[src/rtl/counter_sem_arb_pkg.sv]
// counter_sem_pkg: shared types and default parameters for the counter semaphore arbiter.
//   state_t       : arbiter FSM states (IDLE, START, WAIT, RELEASE)
//   N_REQ_DEF     : default number of requesters
//   TIMEOUT_W_DEF : default watchdog counter width
package counter_sem_pkg;

    localparam int unsigned N_REQ_DEF     = 4;
    localparam int unsigned TIMEOUT_W_DEF = 8;

    typedef enum logic [1:0] {
        IDLE    = 2'd0,
        START   = 2'd1,
        WAIT    = 2'd2,
        RELEASE = 2'd3
    } state_t;

endpackage

[src/rtl/counter_sem_arb_rr_pick.sv]
// rr_pick: purely combinational round-robin selector.
//   req_i   [N]     : request vector
//   ptr_i   [PTR_W] : highest-priority index; search runs upward from here and wraps
//   grant_o [N]     : one-hot grant of the first set request at or after ptr_i
//   valid_o         : at least one request is set
module rr_pick #(
    parameter int unsigned N = 4,
    localparam int unsigned PTR_W = (N > 1) ? $clog2(N) : 1
) (
    input  logic [N-1:0]     req_i,
    input  logic [PTR_W-1:0] ptr_i,
    output logic [N-1:0]     grant_o,
    output logic             valid_o
);

    // Distance of index j from the pointer in the search order, with wrap.
    function automatic int unsigned rot_dist(input int unsigned j, input int unsigned p);
        return (j >= p) ? (j - p) : (j + N - p);
    endfunction

    // Find the smallest search distance among set requests, then grant that one.
    always_comb begin
        int unsigned p;
        int unsigned best;
        p    = 32'(ptr_i);
        best = N;
        for (int unsigned j = 0; j < N; j++) begin
            if (req_i[j] && (rot_dist(j, p) < best)) begin
                best = rot_dist(j, p);
            end
        end
        grant_o = '0;
        for (int unsigned j = 0; j < N; j++) begin
            grant_o[j] = req_i[j] && (rot_dist(j, p) == best);
        end
    end

    assign valid_o = |req_i;

endmodule

[src/rtl/counter_sem_arb.sv]
// counter_sem_arb: round-robin semaphore sharing one counter between N_REQ requesters.
// Grants the counter, pulses cnt_start, waits for cnt_done, then acks and frees the owner.
//   clk, reset        : clock, synchronous active-high reset
//   req   [N_REQ]     : level requests, held until ack
//   ack   [N_REQ]     : one-cycle completion pulse to the owner
//   owner [N_REQ]     : one-hot current holder, zero when free
//   busy              : FSM not in IDLE
//   cnt_start         : one-cycle counter start pulse
//   cnt_done          : counter done pulse (only honoured in WAIT)
//   timeout_err       : watchdog expiry pulse (only with COUNTER_SEM_WDOG_EN)
// Optional macro COUNTER_SEM_WDOG_EN adds a TIMEOUT_W-bit watchdog on WAIT.
module counter_sem_arb
    import counter_sem_pkg::*;
#(
    parameter int unsigned N_REQ     = N_REQ_DEF,
    parameter int unsigned TIMEOUT_W = TIMEOUT_W_DEF
) (
    input  logic             clk,
    input  logic             reset,
    input  logic [N_REQ-1:0] req,
    output logic [N_REQ-1:0] ack,
    output logic [N_REQ-1:0] owner,
    output logic             busy,
    output logic             cnt_start,
    input  logic             cnt_done
`ifdef COUNTER_SEM_WDOG_EN
    ,
    output logic             timeout_err
`endif
);

    localparam int unsigned PTR_W = (N_REQ > 1) ? $clog2(N_REQ) : 1;

    // Elaboration-time parameter sanity checks.
    if (N_REQ < 2) begin : g_bad_n_req
        $error("counter_sem_arb: N_REQ must be >= 2");
    end
    if (TIMEOUT_W < 1) begin : g_bad_timeout_w
        $error("counter_sem_arb: TIMEOUT_W must be >= 1");
    end

    state_t             state_q, state_d;
    logic [PTR_W-1:0]   ptr_q, ptr_d;
    logic [N_REQ-1:0]   owner_q, owner_d;
    logic [N_REQ-1:0]   ack_q, ack_d;
    logic               busy_q, busy_d;
    logic               cnt_start_q, cnt_start_d;

    logic [N_REQ-1:0]   grant;
    logic               pick_valid;
    logic [PTR_W-1:0]   owner_idx;
    logic [PTR_W-1:0]   ptr_inc;

`ifdef COUNTER_SEM_WDOG_EN
    logic [TIMEOUT_W-1:0] wdog_q, wdog_d;
    logic                 tmo_q, tmo_d;
`endif

    rr_pick #(
        .N (N_REQ)
    ) u_rr_pick (
        .req_i   (req),
        .ptr_i   (ptr_q),
        .grant_o (grant),
        .valid_o (pick_valid)
    );

    // Binary index of the one-hot owner.
    always_comb begin
        owner_idx = '0;
        for (int unsigned j = 0; j < N_REQ; j++) begin
            if (owner_q[j]) begin
                owner_idx = owner_idx | PTR_W'(j);
            end
        end
    end

    // Pointer advances past the released owner; explicit wrap since N_REQ need not be 2^k.
    assign ptr_inc = (owner_idx == PTR_W'(N_REQ - 1)) ? '0 : owner_idx + PTR_W'(1);

    // Next-state and registered-output logic.
    always_comb begin
        state_d = state_q;
        ptr_d   = ptr_q;
        owner_d = owner_q;
`ifdef COUNTER_SEM_WDOG_EN
        wdog_d  = wdog_q;
        tmo_d   = 1'b0;
`endif
        case (state_q)
            IDLE: begin
                if (pick_valid) begin
                    owner_d = grant;
                    state_d = START;
                end
            end
            START: begin
                state_d = WAIT;
`ifdef COUNTER_SEM_WDOG_EN
                wdog_d  = '0;
`endif
            end
            WAIT: begin
                if (cnt_done) begin
                    state_d = RELEASE;
                end
`ifdef COUNTER_SEM_WDOG_EN
                else begin
                    // A done coinciding with expiry wins above, so no error then.
                    wdog_d = wdog_q + TIMEOUT_W'(1);
                    if (&wdog_d) begin
                        state_d = RELEASE;
                        tmo_d   = 1'b1;
                    end
                end
`endif
            end
            RELEASE: begin
                ptr_d   = ptr_inc;
                owner_d = '0;
                state_d = IDLE;
            end
            default: begin
                state_d = IDLE;
            end
        endcase
        busy_d      = (state_d != IDLE);
        cnt_start_d = (state_d == START);
        ack_d       = (state_d == RELEASE) ? owner_d : '0;
    end

    // State and output registers.
    always_ff @(posedge clk) begin
        if (reset) begin
            state_q     <= IDLE;
            ptr_q       <= '0;
            owner_q     <= '0;
            ack_q       <= '0;
            busy_q      <= 1'b0;
            cnt_start_q <= 1'b0;
        end else begin
            state_q     <= state_d;
            ptr_q       <= ptr_d;
            owner_q     <= owner_d;
            ack_q       <= ack_d;
            busy_q      <= busy_d;
            cnt_start_q <= cnt_start_d;
        end
    end

`ifdef COUNTER_SEM_WDOG_EN
    // Watchdog counter and error pulse.
    always_ff @(posedge clk) begin
        if (reset) begin
            wdog_q <= '0;
            tmo_q  <= 1'b0;
        end else begin
            wdog_q <= wdog_d;
            tmo_q  <= tmo_d;
        end
    end

    assign timeout_err = tmo_q;
`endif

    assign ack       = ack_q;
    assign owner     = owner_q;
    assign busy      = busy_q;
    assign cnt_start = cnt_start_q;

endmodule

[config.mk]
export PLATFORM = ihp-sg13g2
export DESIGN_NAME = counter_sem_arb
export DESIGN_NICKNAME = d
export VERILOG_FILES = /design/src/rtl/counter_sem_arb_pkg.sv /design/src/rtl/counter_sem_arb_rr_pick.sv /design/src/rtl/counter_sem_arb.sv
export SDC_FILE = /design/constraint.sdc
export NUM_CORES = 1
export LEC_CHECK = 0
export ABC_AREA = 1
export BUFFER_PORTS_ARGS = -buffer_cell sg13g2_buf_4
export CAP_MARGIN = 15
export CORE_AREA = 20 20 83 86
export CTS_BUF_LIST = sg13g2_buf_16
export DETAILED_ROUTE_END_ITERATION = 16
export DIE_AREA = 0 0 103 106
export PLACE_DENSITY = 0.57
export SYNTH_ARGS = -nofsm -noshare
export SYNTH_HDL_FRONTEND = slang
export SYNTH_SLANG_ARGS = --single-unit
export TNS_END_PERCENT = 100
[constraint.sdc]
create_clock -name clk -period 1.2 [get_ports clk]
set_input_delay 0.24 -clock clk [delete_from_list [all_inputs] [get_ports clk]]
set_output_delay 0.24 -clock clk [all_outputs]
set_load 0.005 [all_outputs]
==> results of run 1 <==
-- per-layer routing --
metal	global-route usage (%)	vias up	routed length, um
Metal1	-	437	-
Metal2	12.41	355	1787
Metal3	4.641	6	1088
Metal4	0	0	23
Metal5	0	-	0
-- cells in the final DEF, fill, tap and decap left out --
| cell type | count |
|---|---|
| a21o_1 | 1 |
| a21oi_1 | 6 |
| a21oi_2 | 5 |
| a22oi_1 | 2 |
| and3_1 | 2 |
| buf_1 | 19 |
| buf_16 | 3 |
| buf_2 | 1 |
| buf_4 | 16 |
| dfrbpq_1 | 12 |
| dfrbpq_2 | 2 |
| inv_1 | 10 |
| inv_2 | 1 |
| inv_4 | 2 |
| nand2_1 | 18 |
| nand2_2 | 16 |
| nand2b_1 | 1 |
| nand3_1 | 9 |
| nor2_1 | 8 |
| nor2_2 | 3 |
| nor3_2 | 1 |
| nor4_1 | 2 |
| o21ai_1 | 1 |
| tiehi | 14 |
| xor2_1 | 1 |
-- worst max-delay path: cells and delay by family, from the launching register on --
kind            cells  cell delay [ns]
buf+inv             1             0.03
flops               1             0.21
compound gates      1             0.07
simple gates       15             0.90
-- area by class of cell --
| cell class | instances | share of cell area (%) |
|---|---|---|
| clock buffers | 3 | 6.405 |
| tie cells | 14 | 4.782 |
| inverters | 12 | 3.672 |
| clock inverters | 1 | 0.2562 |
| multi-input cells | 76 | 34.59 |
| flip-flops and latches | 14 | 32.45 |
| repair buffers | 36 | 17.85 |
-- synth_stat cells --
cell,number
inv_2,1
a21oi_2,2
a21o_1,1
a21oi_1,9
inv_1,9
buf_4,1
a22oi_1,2
dfrbpq_1,14
nor2_1,8
nor4_1,2
and3_1,2
o21ai_1,1
nor3_1,1
inv_4,2
nand2_2,12
nand3_1,9
nand2_1,22
tiehi,1
nand2b_1,1
xor2_1,1
nor2_2,3
-- cell families (layout without fill, tap and decap cells) --
| kind of cell | after synthesis | in the layout | share of synthesized area [%] |
|---|---|---|---|
| buffers and inverters | 13 | 52 | 6.243 |
| AO/OA/AOI/OAI | 15 | 15 | 10.40 |
| other | 1 | 14 | 0.4896 |
| XOR/XNOR | 1 | 1 | 0.9792 |
| flip-flops | 14 | 14 | 46.27 |
| AND/OR/NAND/NOR | 60 | 60 | 35.62 |
-- registers in the layout, indices dropped and copies added (netlist names) --
register / count
ack: 4
busy: 1
cnt_start: 1
owner: 4
ptr_q: 2
state_q: 2
-- through the flow --
step / util, % / setup TNS [ns] / area, um2 / total power (W) / instances
global placement: 50.91 / -0.3956 / 1921 / 0.0008725 / 149
CTS: 55.58 / -0.6865 / 2097 / 0.001382 / 155
detailed placement: 50.91 / -0.7754 / 1921 / 0.0008745 / 149
finish: 56.30 / -0.8649 / 2125 / 0.001377 / 156
floorplan: - / 0 / 1579 / 0.0007959 / 117
global route: 56.30 / -1.821 / 2125 / 0.001433 / 156
-- final timing paths --
check / slack (ns) / end / cells past startpoint
min: 0.26 / ptr_q[1] / 2
min reg2reg: 0.31 / cnt_start / 1
max reg2reg: -0.16 / ack[2] / 17
max: -0.16 / ack[2] / 17
-- timing repair --
action | CTS | global route
hold endpoints to repair | 0 | 0
endpoints found under the setup margin | 8 | 8
gates resized for setup | 5 | 4
setup buffers | 3 | 1
pin swaps | 5 | 5
-- power groups by stage --
| stage | combinational (W) | sequential, W | clock, W |
|---|---|---|---|
| 3_5_place_dp | 0.000177 | 0.000698 | 0 |
| 2_1_floorplan | 0.0000998 | 0.000696 | 0 |
| 4_1_cts | 0.000184 | 0.000694 | 0.000504 |
| 5_1_grt | 0.000213 | 0.000697 | 0.000523 |
| 6_report | 0.000189 | 0.000694 | 0.000495 |
| 3_3_place_gp | 0.000175 | 0.000698 | 0 |
==> impl_metrics.toml, run 1 <==
[run_status]
status = "finished with violations"
violations = "negative setup slack"

[floorplan]
ios = 17
core_area_um2 = 3774
die_area_um2 = 10920
fp.dieH_um = 106
taps = 0
initial_core_util_pct = 39.28
fp.dieW_um = 103
fp-row-count = 16

[global_routing]
grt_antenna_before_repair = 0
grt_pass1_vias = 797
grt_pass1_wl_um = 4780
grt_max_degree = 9
grt.overflow.total = 0
grt.total_usage_pct = 3.959

[timing]
relSlewSlack_pct = 91.53
period_needed_ns = 1.355
drv_fanout = 0
max_freq_mhz = 738.0
grt_setup_unrepaired = "true"
finalCritPeriodShare_pct = 112.9
slew_viol_final = 0
tightest_slew_ns = 0.2124
setup_viol = 8
fin_ws_ns = -0.1550
holdWs_ns = 0.2613
final.setup_skew_ns = 0.001335
hold_violations = 0

[logic_synthesis]
yosysTopAreaCell = "dfrbpq_1"
synth_seq_cells = 14
synth_cell_types = 21
ys_seq_area_share_pct = 46.27
yosys.area.top_type_share_pct = 46.27
synthTopCellsByArea = "dfrbpq_1, nand2_1, nand2_2"
netlist_instances = 104
synthesis.area_um2 = 1482
ys_warn_count = 1
avgSynthCellArea_um2 = 14.25

[power_and_ir_drop]
p_int_w = 0.001128
power_density_nw_per_um2 = 648.1
max-vdd-ir-drop_mv = 8.621
sw_frac_of_total_pct = 18.10
combPwrFrac_pct = 13.7
power_frac_seq_pct = 50.4
clkPwrFrac_pct = 35.9
total_leakage_power_nw = 114.9
p_sw_w = 0.0002492

[clocking]
clockBufferDepth = 2
clk_latency_ns = 0.12
cts_tree = "built"
cts_hold_buf = 0
htree_levels = 1
clkTransAtPathRegs_ns = 0.02
cts-root-buf = "buf_16"
cts_buffers = 3
clock-sinks = 14

[routing]
vias = 798
drt_wl_total_um = 2899
ant_nets = 0
post_drt_wl_per_cell_um = 18.58
drtIter0Drc = 41
vias_per_cell = 5.115
drc = 0
first_pass_iters = 4

[worst_setup_path]
cp-startpoint = "ptr_q[1]"
cp_cell_sequence = "inv_4 -> nand2_2 -> nand2_2 -> nand2_2 -> nand2_2 -> nand2_2 -> nand2_2 -> nand3_1 -> nand2_1 -> nand2_2 -> nand2_2 -> nand2_2 -> nand2_2 -> nand3_1 -> nand2_1 -> nand2_2 -> a21oi_2"
cp-end-kind = "flip-flop"
worstSetupPathType = "flip-flop to flip-flop"
cp_slowest_cell = "dfrbpq_2"
r2r_start = "ptr_q[1]"
crit_arrival_ns = 1.35
path_common_cell = "nand2_2"
slowest_delay_ns = 0.21
worstPathMaxFanout = 5
setup.worst_path.start_class = "flip-flop"
required_ns = 1.19

[place]
dp_slack_ns = -0.1356
portBuffers = 16
gp_congestion = 0.5098
place_hpwl_um = 2385

[cells_and_area]
multi_input_area_um2 = 734.8
antenna_cells = 0
finalNetCount = 164
n_fill_cell = 225
seqCellArea_um2 = 689.5
drive_gt1_share_pct = 32.05
syn2layout_area_growth_pct = 43.33

[worst_hold_path]
min_from = "reset"
min_path_type = "primary input to flip-flop"

[flow_run]
cap_violations = 0
(Power assumes the default switching activity.)
==> run 2: changes to the inputs <==
PLACE_DENSITY = 0.55   (was 0.57)
clock period = 1.6 ns   (was 1.2 ns; I/O delays follow)
==> run 2 against run 1 <==
Compared with the run above: the flow now finishes without violations; via count shrank 13%; clock power is 26% lower; final cell count decreased by 12%; critical path depth shrank 1; combinational power shrank 36%; global-route usage is 0.22 points lower; non-clock buffer count down 18; design area decreased by 8.5%; critical endpoint is now ack[0]; largest cell class unchanged; largest power group unchanged.
==> impl_metrics.toml, run 2 (synthesis results as in run 1) <==
[worst_hold_path]
min_path_type = "flip-flop to flip-flop"
min_from = "state_q[0]"

[routing]
ant_nets = 0
drt_wl_total_um = 2528
vias_per_cell = 5.080
drtIter0Drc = 41
post_drt_wl_per_cell_um = 18.45
drc = 0
first_pass_iters = 4
vias = 696

[worst_setup_path]
r2r_slack_ns = 0.20
cp-end-kind = "flip-flop"
rr_worst_depth = 16
crit_arrival_ns = 1.39
reg2reg_to = "ack[0]"
worst-path-buf-inv = 1
required_ns = 1.59
cp-startpoint = "ptr_q[1]"
slowest_delay_ns = 0.29
worstSetupPathType = "flip-flop to flip-flop"
setup.worst_path.start_class = "flip-flop"
cp_slowest_cell = "dfrbpq_1"
cp_num_cells = 16
worstPathMaxFanout = 7
r2r_start = "ptr_q[1]"
cp_cell_sequence = "inv_4 -> nand2_2 -> nand2_1 -> nand2_1 -> nand2_1 -> nand2_2 -> nand2_1 -> a21oi_2 -> nand2_2 -> nand2_2 -> nand2_2 -> nand2_1 -> nand3_1 -> nand2_1 -> nand2_2 -> a21oi_1"
cp-endpoint = "ack[0]"
path_delay_family = "simple AND/OR/NAND/NOR gates"

[clocking]
clock-sinks = 14
clk_latency_ns = 0.12
ctsResizeCount = 0
cts_buffers = 3
clockBufferDepth = 2
clkTransAtPathRegs_ns = 0.02
cts_hold_buf = 0
htree_levels = 1
cts_tree = "built"
cts-root-buf = "buf_16"
cts_setup_buffers = 0

[timing]
tightest_slew_ns = 0.2958
setup_viol = 0
holdWs_ns = 0.3119
relSlewSlack_pct = 88.20
final.setup_skew_ns = 0.0009522
max_freq_mhz = 713.5
grt_setup_unrepaired = "false"
period_needed_ns = 1.402
finalCritPeriodShare_pct = 87.60
hold_violations = 0
drv_fanout = 0
slew_viol_final = 0
tns_ns = 0

[floorplan]
taps = 0
fp.dieH_um = 106
die_area_um2 = 10920
fp-row-count = 16
core_area_um2 = 3774
initial_core_util_pct = 39.28
fp.dieW_um = 103
ios = 17

[global_routing]
grt.overflow.total = 0
grt.total_usage_pct = 3.738
grt_antenna_before_repair = 0
grt_pass1_vias = 753
grt_max_degree = 8
grt_pass1_wl_um = 4521

[power_and_ir_drop]
max-vdd-ir-drop_mv = 2.597
total_leakage_power_nw = 125.7
power_density_nw_per_um2 = 517.9

[cells_and_area]
finalNetCount = 146
final_cell_mix = "nand2_1, buf_4, dfrbpq_1, tiehi, nand2_2"
layout_commonest_cell = "nand2_1"
antenna_cells = 0
syn2layout_area_growth_pct = 31.21
drive_gt1_share_pct = 28.47

[place]
place_hpwl_um = 2115
gp_congestion = 0.4889
portBuffers = 16

[run_status]
status = "complete, no violations"

[flow_run]
cap_violations = 0
[run 2: cell types whose count changed in the layout (fill, tap and decap cells not counted), moves of 3 or more]
| cell | before | now |
|---|---|---|
| nand2_2 | 16 | 12 |
| a21oi_1 | 6 | 9 |
| a21oi_2 | 5 | 2 |
| buf_1 | 19 | 2 |
| nand2_1 | 18 | 22 |
[run 2: how the worst min path moves through the flow]
stage	end	slack [ns]	cells after the start
detailed placement	cnt_start	0.30	1
global placement	cnt_start	0.31	1
floorplan	cnt_start	0.28	1
global route	cnt_start	0.33	1
finish	cnt_start	0.31	1
CTS	cnt_start	0.31	1
[run 2: final cells by class]
type | instances | area (um2)
Multi-Input combinational cell | 76 | 696.7
Tie cell | 14 | 101.6
Sequential cell | 14 | 685.8
Timing Repair Buffer | 18 | 246.8
Inverter | 12 | 78.02
Fill cell | 232 | 1829
Clock buffer | 3 | 136.1
[run 2: per-stage QoR]
stage | std cells | instance area, um2 | util [%] | setup WS, ns | power [W]
floorplan | 117 | 1577 | - | 0.3881 | 0.0005967
global placement | 134 | 1809 | 47.93 | 0.2364 | 0.0006454
detailed placement | 134 | 1809 | 47.93 | 0.2073 | 0.0006463
CTS | 137 | 1945 | 51.54 | 0.2028 | 0.001017
global route | 137 | 1945 | 51.54 | 0.003495 | 0.001050
finish | 137 | 1945 | 51.54 | 0.1984 | 0.001007
[run 2: power by group]
| part | internal [W] | switching [W] |
|---|---|---|
| sequential | 0.000507 | 0.0000137 |
| combinational | 0.0000529 | 0.0000681 |
| clock | 0.000273 | 0.0000924 |
| total | 0.000833 | 0.000174 |
[run 2: layer usage]
| layer | vias to the layer above | routed length [um] | track usage [%] |
|---|---|---|---|
| Metal5 | - | 0 | 0 |
| Metal3 | 2 | 1104 | 5.596 |
| Metal1 | 403 | - | - |
| Metal4 | 0 | 12 | 0 |
| Metal2 | 291 | 1411 | 10.02 |
==> run 3: changes to the inputs <==
--- a/config.mk
+++ b/config.mk
@@ -6,5 +6,4 @@
 export NUM_CORES = 1
 export LEC_CHECK = 0
-export ABC_AREA = 1
 export BUFFER_PORTS_ARGS = -buffer_cell sg13g2_buf_4
 export CAP_MARGIN = 15
@@ -13,5 +12,5 @@
 export DETAILED_ROUTE_END_ITERATION = 16
 export DIE_AREA = 0 0 103 106
-export PLACE_DENSITY = 0.55
+export PLACE_DENSITY = 0.48
 export SYNTH_ARGS = -nofsm -noshare
 export SYNTH_HDL_FRONTEND = slang
==> constraint.sdc (replaced) <==
create_clock -name clk -period 1.6 [get_ports clk]
set_input_delay 0.32 -clock clk [delete_from_list [all_inputs] [get_ports clk]]
set_output_delay 0.32 -clock clk [all_outputs]
set_load 0.02 [all_outputs]
==> run 3 against run 2 <==
Compared with the run above: global-route usage decreased by 0.70 points; critical path depth decreased by 10; utilization decreased by 6.0 points; wire length decreased by 12%; synthesized area decreased by 15%; via count decreased by 19%; clock skew about the same; first-iteration DRC count decreased by 32%; count of clock-buffer cells in the layout unchanged; combinational power decreased by 12%; worst setup slack improved by 0.52 ns; clock power about the same; largest cell class is now flip-flops and latches; largest power group unchanged.
==> impl_metrics.toml, run 3 <==
[logic_synthesis]
synth_comb_area_leader = "simple AND/OR/NAND/NOR gates"
yosys.area_share.xor_xnor_pct = 2.312
yosysMostFrequentCell = "dfrbpq_1"
synthMuxAreaShare_pct = 0
yosys.area.top_type_share_pct = 54.63
synth_seq_cells = 14
ys_warn_count = 1
netlist_instances = 77
avgSynthCellArea_um2 = 16.31
synthFlopType = "dfrbpq_1"
synth_cell_types = 21
synthTopCellsByArea = "dfrbpq_1, nand2_1, nor2_1"
synthesis.area_um2 = 1256
ys_seq_area_share_pct = 54.63
synth_common_cells = "dfrbpq_1, nand2_1, nor2_1, and2_1, o21ai_1"
synthSimpleGateAreaFrac_pct = 27.02
yosysTopAreaCell = "dfrbpq_1"
synth_compound_area_share_pct = 14.45

[global_routing]
grt_pass1_wl_um = 3535
grt.total_usage_pct = 3.034
grt_antenna_before_repair = 0
grt.overflow.total = 0
grt_pass1_vias = 605
grt_max_degree = 8

[cells_and_area]
seqCellArea_um2 = 685.8
n_fill_cell = 240
multi_input_area_um2 = 549.8
finalNetCount = 118
antenna_cells = 0
drive_gt1_share_pct = 21.10
syn2layout_area_growth_pct = 36.85
final_cell_mix = "buf_4, dfrbpq_1, tiehi, nand2_1, nor2_1"
layout_commonest_cell = "buf_4"

[place]
portBuffers = 16
gp_congestion = 0.4854
place_hpwl_um = 1823

[timing]
grt_setup_unrepaired = "false"
max_freq_mhz = 1139
finalCritPeriodShare_pct = 54.86
relSlewSlack_pct = 89.44
slew_viol_final = 0
holdWs_ns = 0.2852
final.setup_skew_ns = 0.0009312
period_needed_ns = 0.8778
setup_viol = 0
tightest_slew_ns = 0.2649
tns_ns = 0
drv_fanout = 0
hold_violations = 0

[power_and_ir_drop]
power_density_nw_per_um2 = 585.8
max-vdd-ir-drop_mv = 3.083
total_leakage_power_nw = 136.9

[clocking]
cts_hold_buf = 0
htree_levels = 1
cts_setup_buffers = 0
clock-sinks = 14
clockBufferDepth = 2
clkTransAtPathRegs_ns = 0.02
ctsResizeCount = 0
clk_latency_ns = 0.12
cts-root-buf = "buf_16"
cts_tree = "built"
cts_buffers = 3

[worst_setup_path]
cp-end-kind = "flip-flop"
cp_slowest_cell = "o21ai_1"
worstSetupPathType = "primary input to flip-flop"
required_ns = 1.60
setup.worst_path.start_class = "primary input"
worst-path-buf-inv = 1
crit_arrival_ns = 0.88
cp_cell_sequence = "buf_4 -> nand2b_1 -> a21oi_1 -> o21ai_1 -> nand4_1 -> nand3_1"
slowest_delay_ns = 0.13
path_delay_family = "simple AND/OR/NAND/NOR gates"
worstPathMaxFanout = 6

[routing]
vias_per_cell = 5.156
vias = 562
post_drt_wl_per_cell_um = 20.36
drt_wl_total_um = 2219
ant_nets = 0
drtIter0Drc = 28
drc = 0
first_pass_iters = 4

[flow_run]
cap_violations = 0

[run_status]
status = "complete, no violations"

[floorplan]
core_area_um2 = 3774
initial_core_util_pct = 33.27
fp-row-count = 16
fp.dieW_um = 103
ios = 17
taps = 0
fp.dieH_um = 106
die_area_um2 = 10920

[worst_hold_path]
min_path_type = "flip-flop to flip-flop"
==> run 3: cell types whose count changed in the layout (fill, tap and decap cells not counted), moves of 3 or more <==
| cell | previous run | this run |
|---|---|---|
| a21oi_1 | 9 | 6 |
| and2_1 | 0 | 7 |
| inv_1 | 9 | 1 |
| nand2_1 | 22 | 10 |
| nand2_2 | 12 | 0 |
| nand3_1 | 9 | 4 |
| o21ai_1 | 1 | 7 |
==> run 3: logic make-up (layout without fill, tap and decap cells) <==
group                  after synthesis  after routing
AND/OR/NAND/NOR                     40             40
other                                1             14
flip-flops                          14             14
buffers and inverters                2             21
XOR/XNOR                             2              2
AO/OA/AOI/OAI                       18             18
==> run 3: final timing paths <==
check | start | to | slack, ns | depth (start not counted)
max | req[1] | owner[1] | 0.72 | 6
min reg2reg | owner[0] | ack[0] | 0.29 | 1
min | owner[0] | ack[0] | 0.29 | 1
max reg2reg | ptr_q[0] | owner[1] | 0.75 | 5
==> run 3: final cells by class <==
type                       instances  share of cell area [%]
sequential                        14                   39.92
tie                               14                   5.913
clock buffer                       3                   7.920
timing repair buffer              16                   13.52
multi-input combinational         60                   32.00
inverter                           2                  0.7392
==> run 3: metal layers <==
metal	track usage, %	vias up	routed length, um
Metal1	-	323	-
Metal2	7.402	235	1182
Metal3	5.069	4	1032
Metal4	0	0	5
Metal5	0	-	0
==> run 3: where the power goes <==
part	internal [W]	switching, W
sequential	0.000513	0.0000206
clock	0.000273	0.0000939
combinational	0.0000492	0.0000571
total	0.000835	0.000172
==> run 3: per-stage QoR <==
stage	power, W	cell area (um2)	worst slack (ns)	instances	utilization (%)
floorplan	0.0005951	1350	0.7645	90	-
global placement	0.0006460	1582	0.5966	106	41.92
detailed placement	0.0006448	1582	0.6036	106	41.92
CTS	0.001015	1718	0.7335	109	45.53
global route	0.001039	1718	0.6752	109	45.53
finish	0.001007	1718	0.7222	109	45.53
==> run 3: worst reg2reg max path, stage delays in order (launching register included) <==
cell and delay [ns]:
dfrbpq_1 0.23, nand2b_1 0.12, a21o_1 0.12, o21ai_1 0.05
nand4_1 0.14, nand3_1 0.07
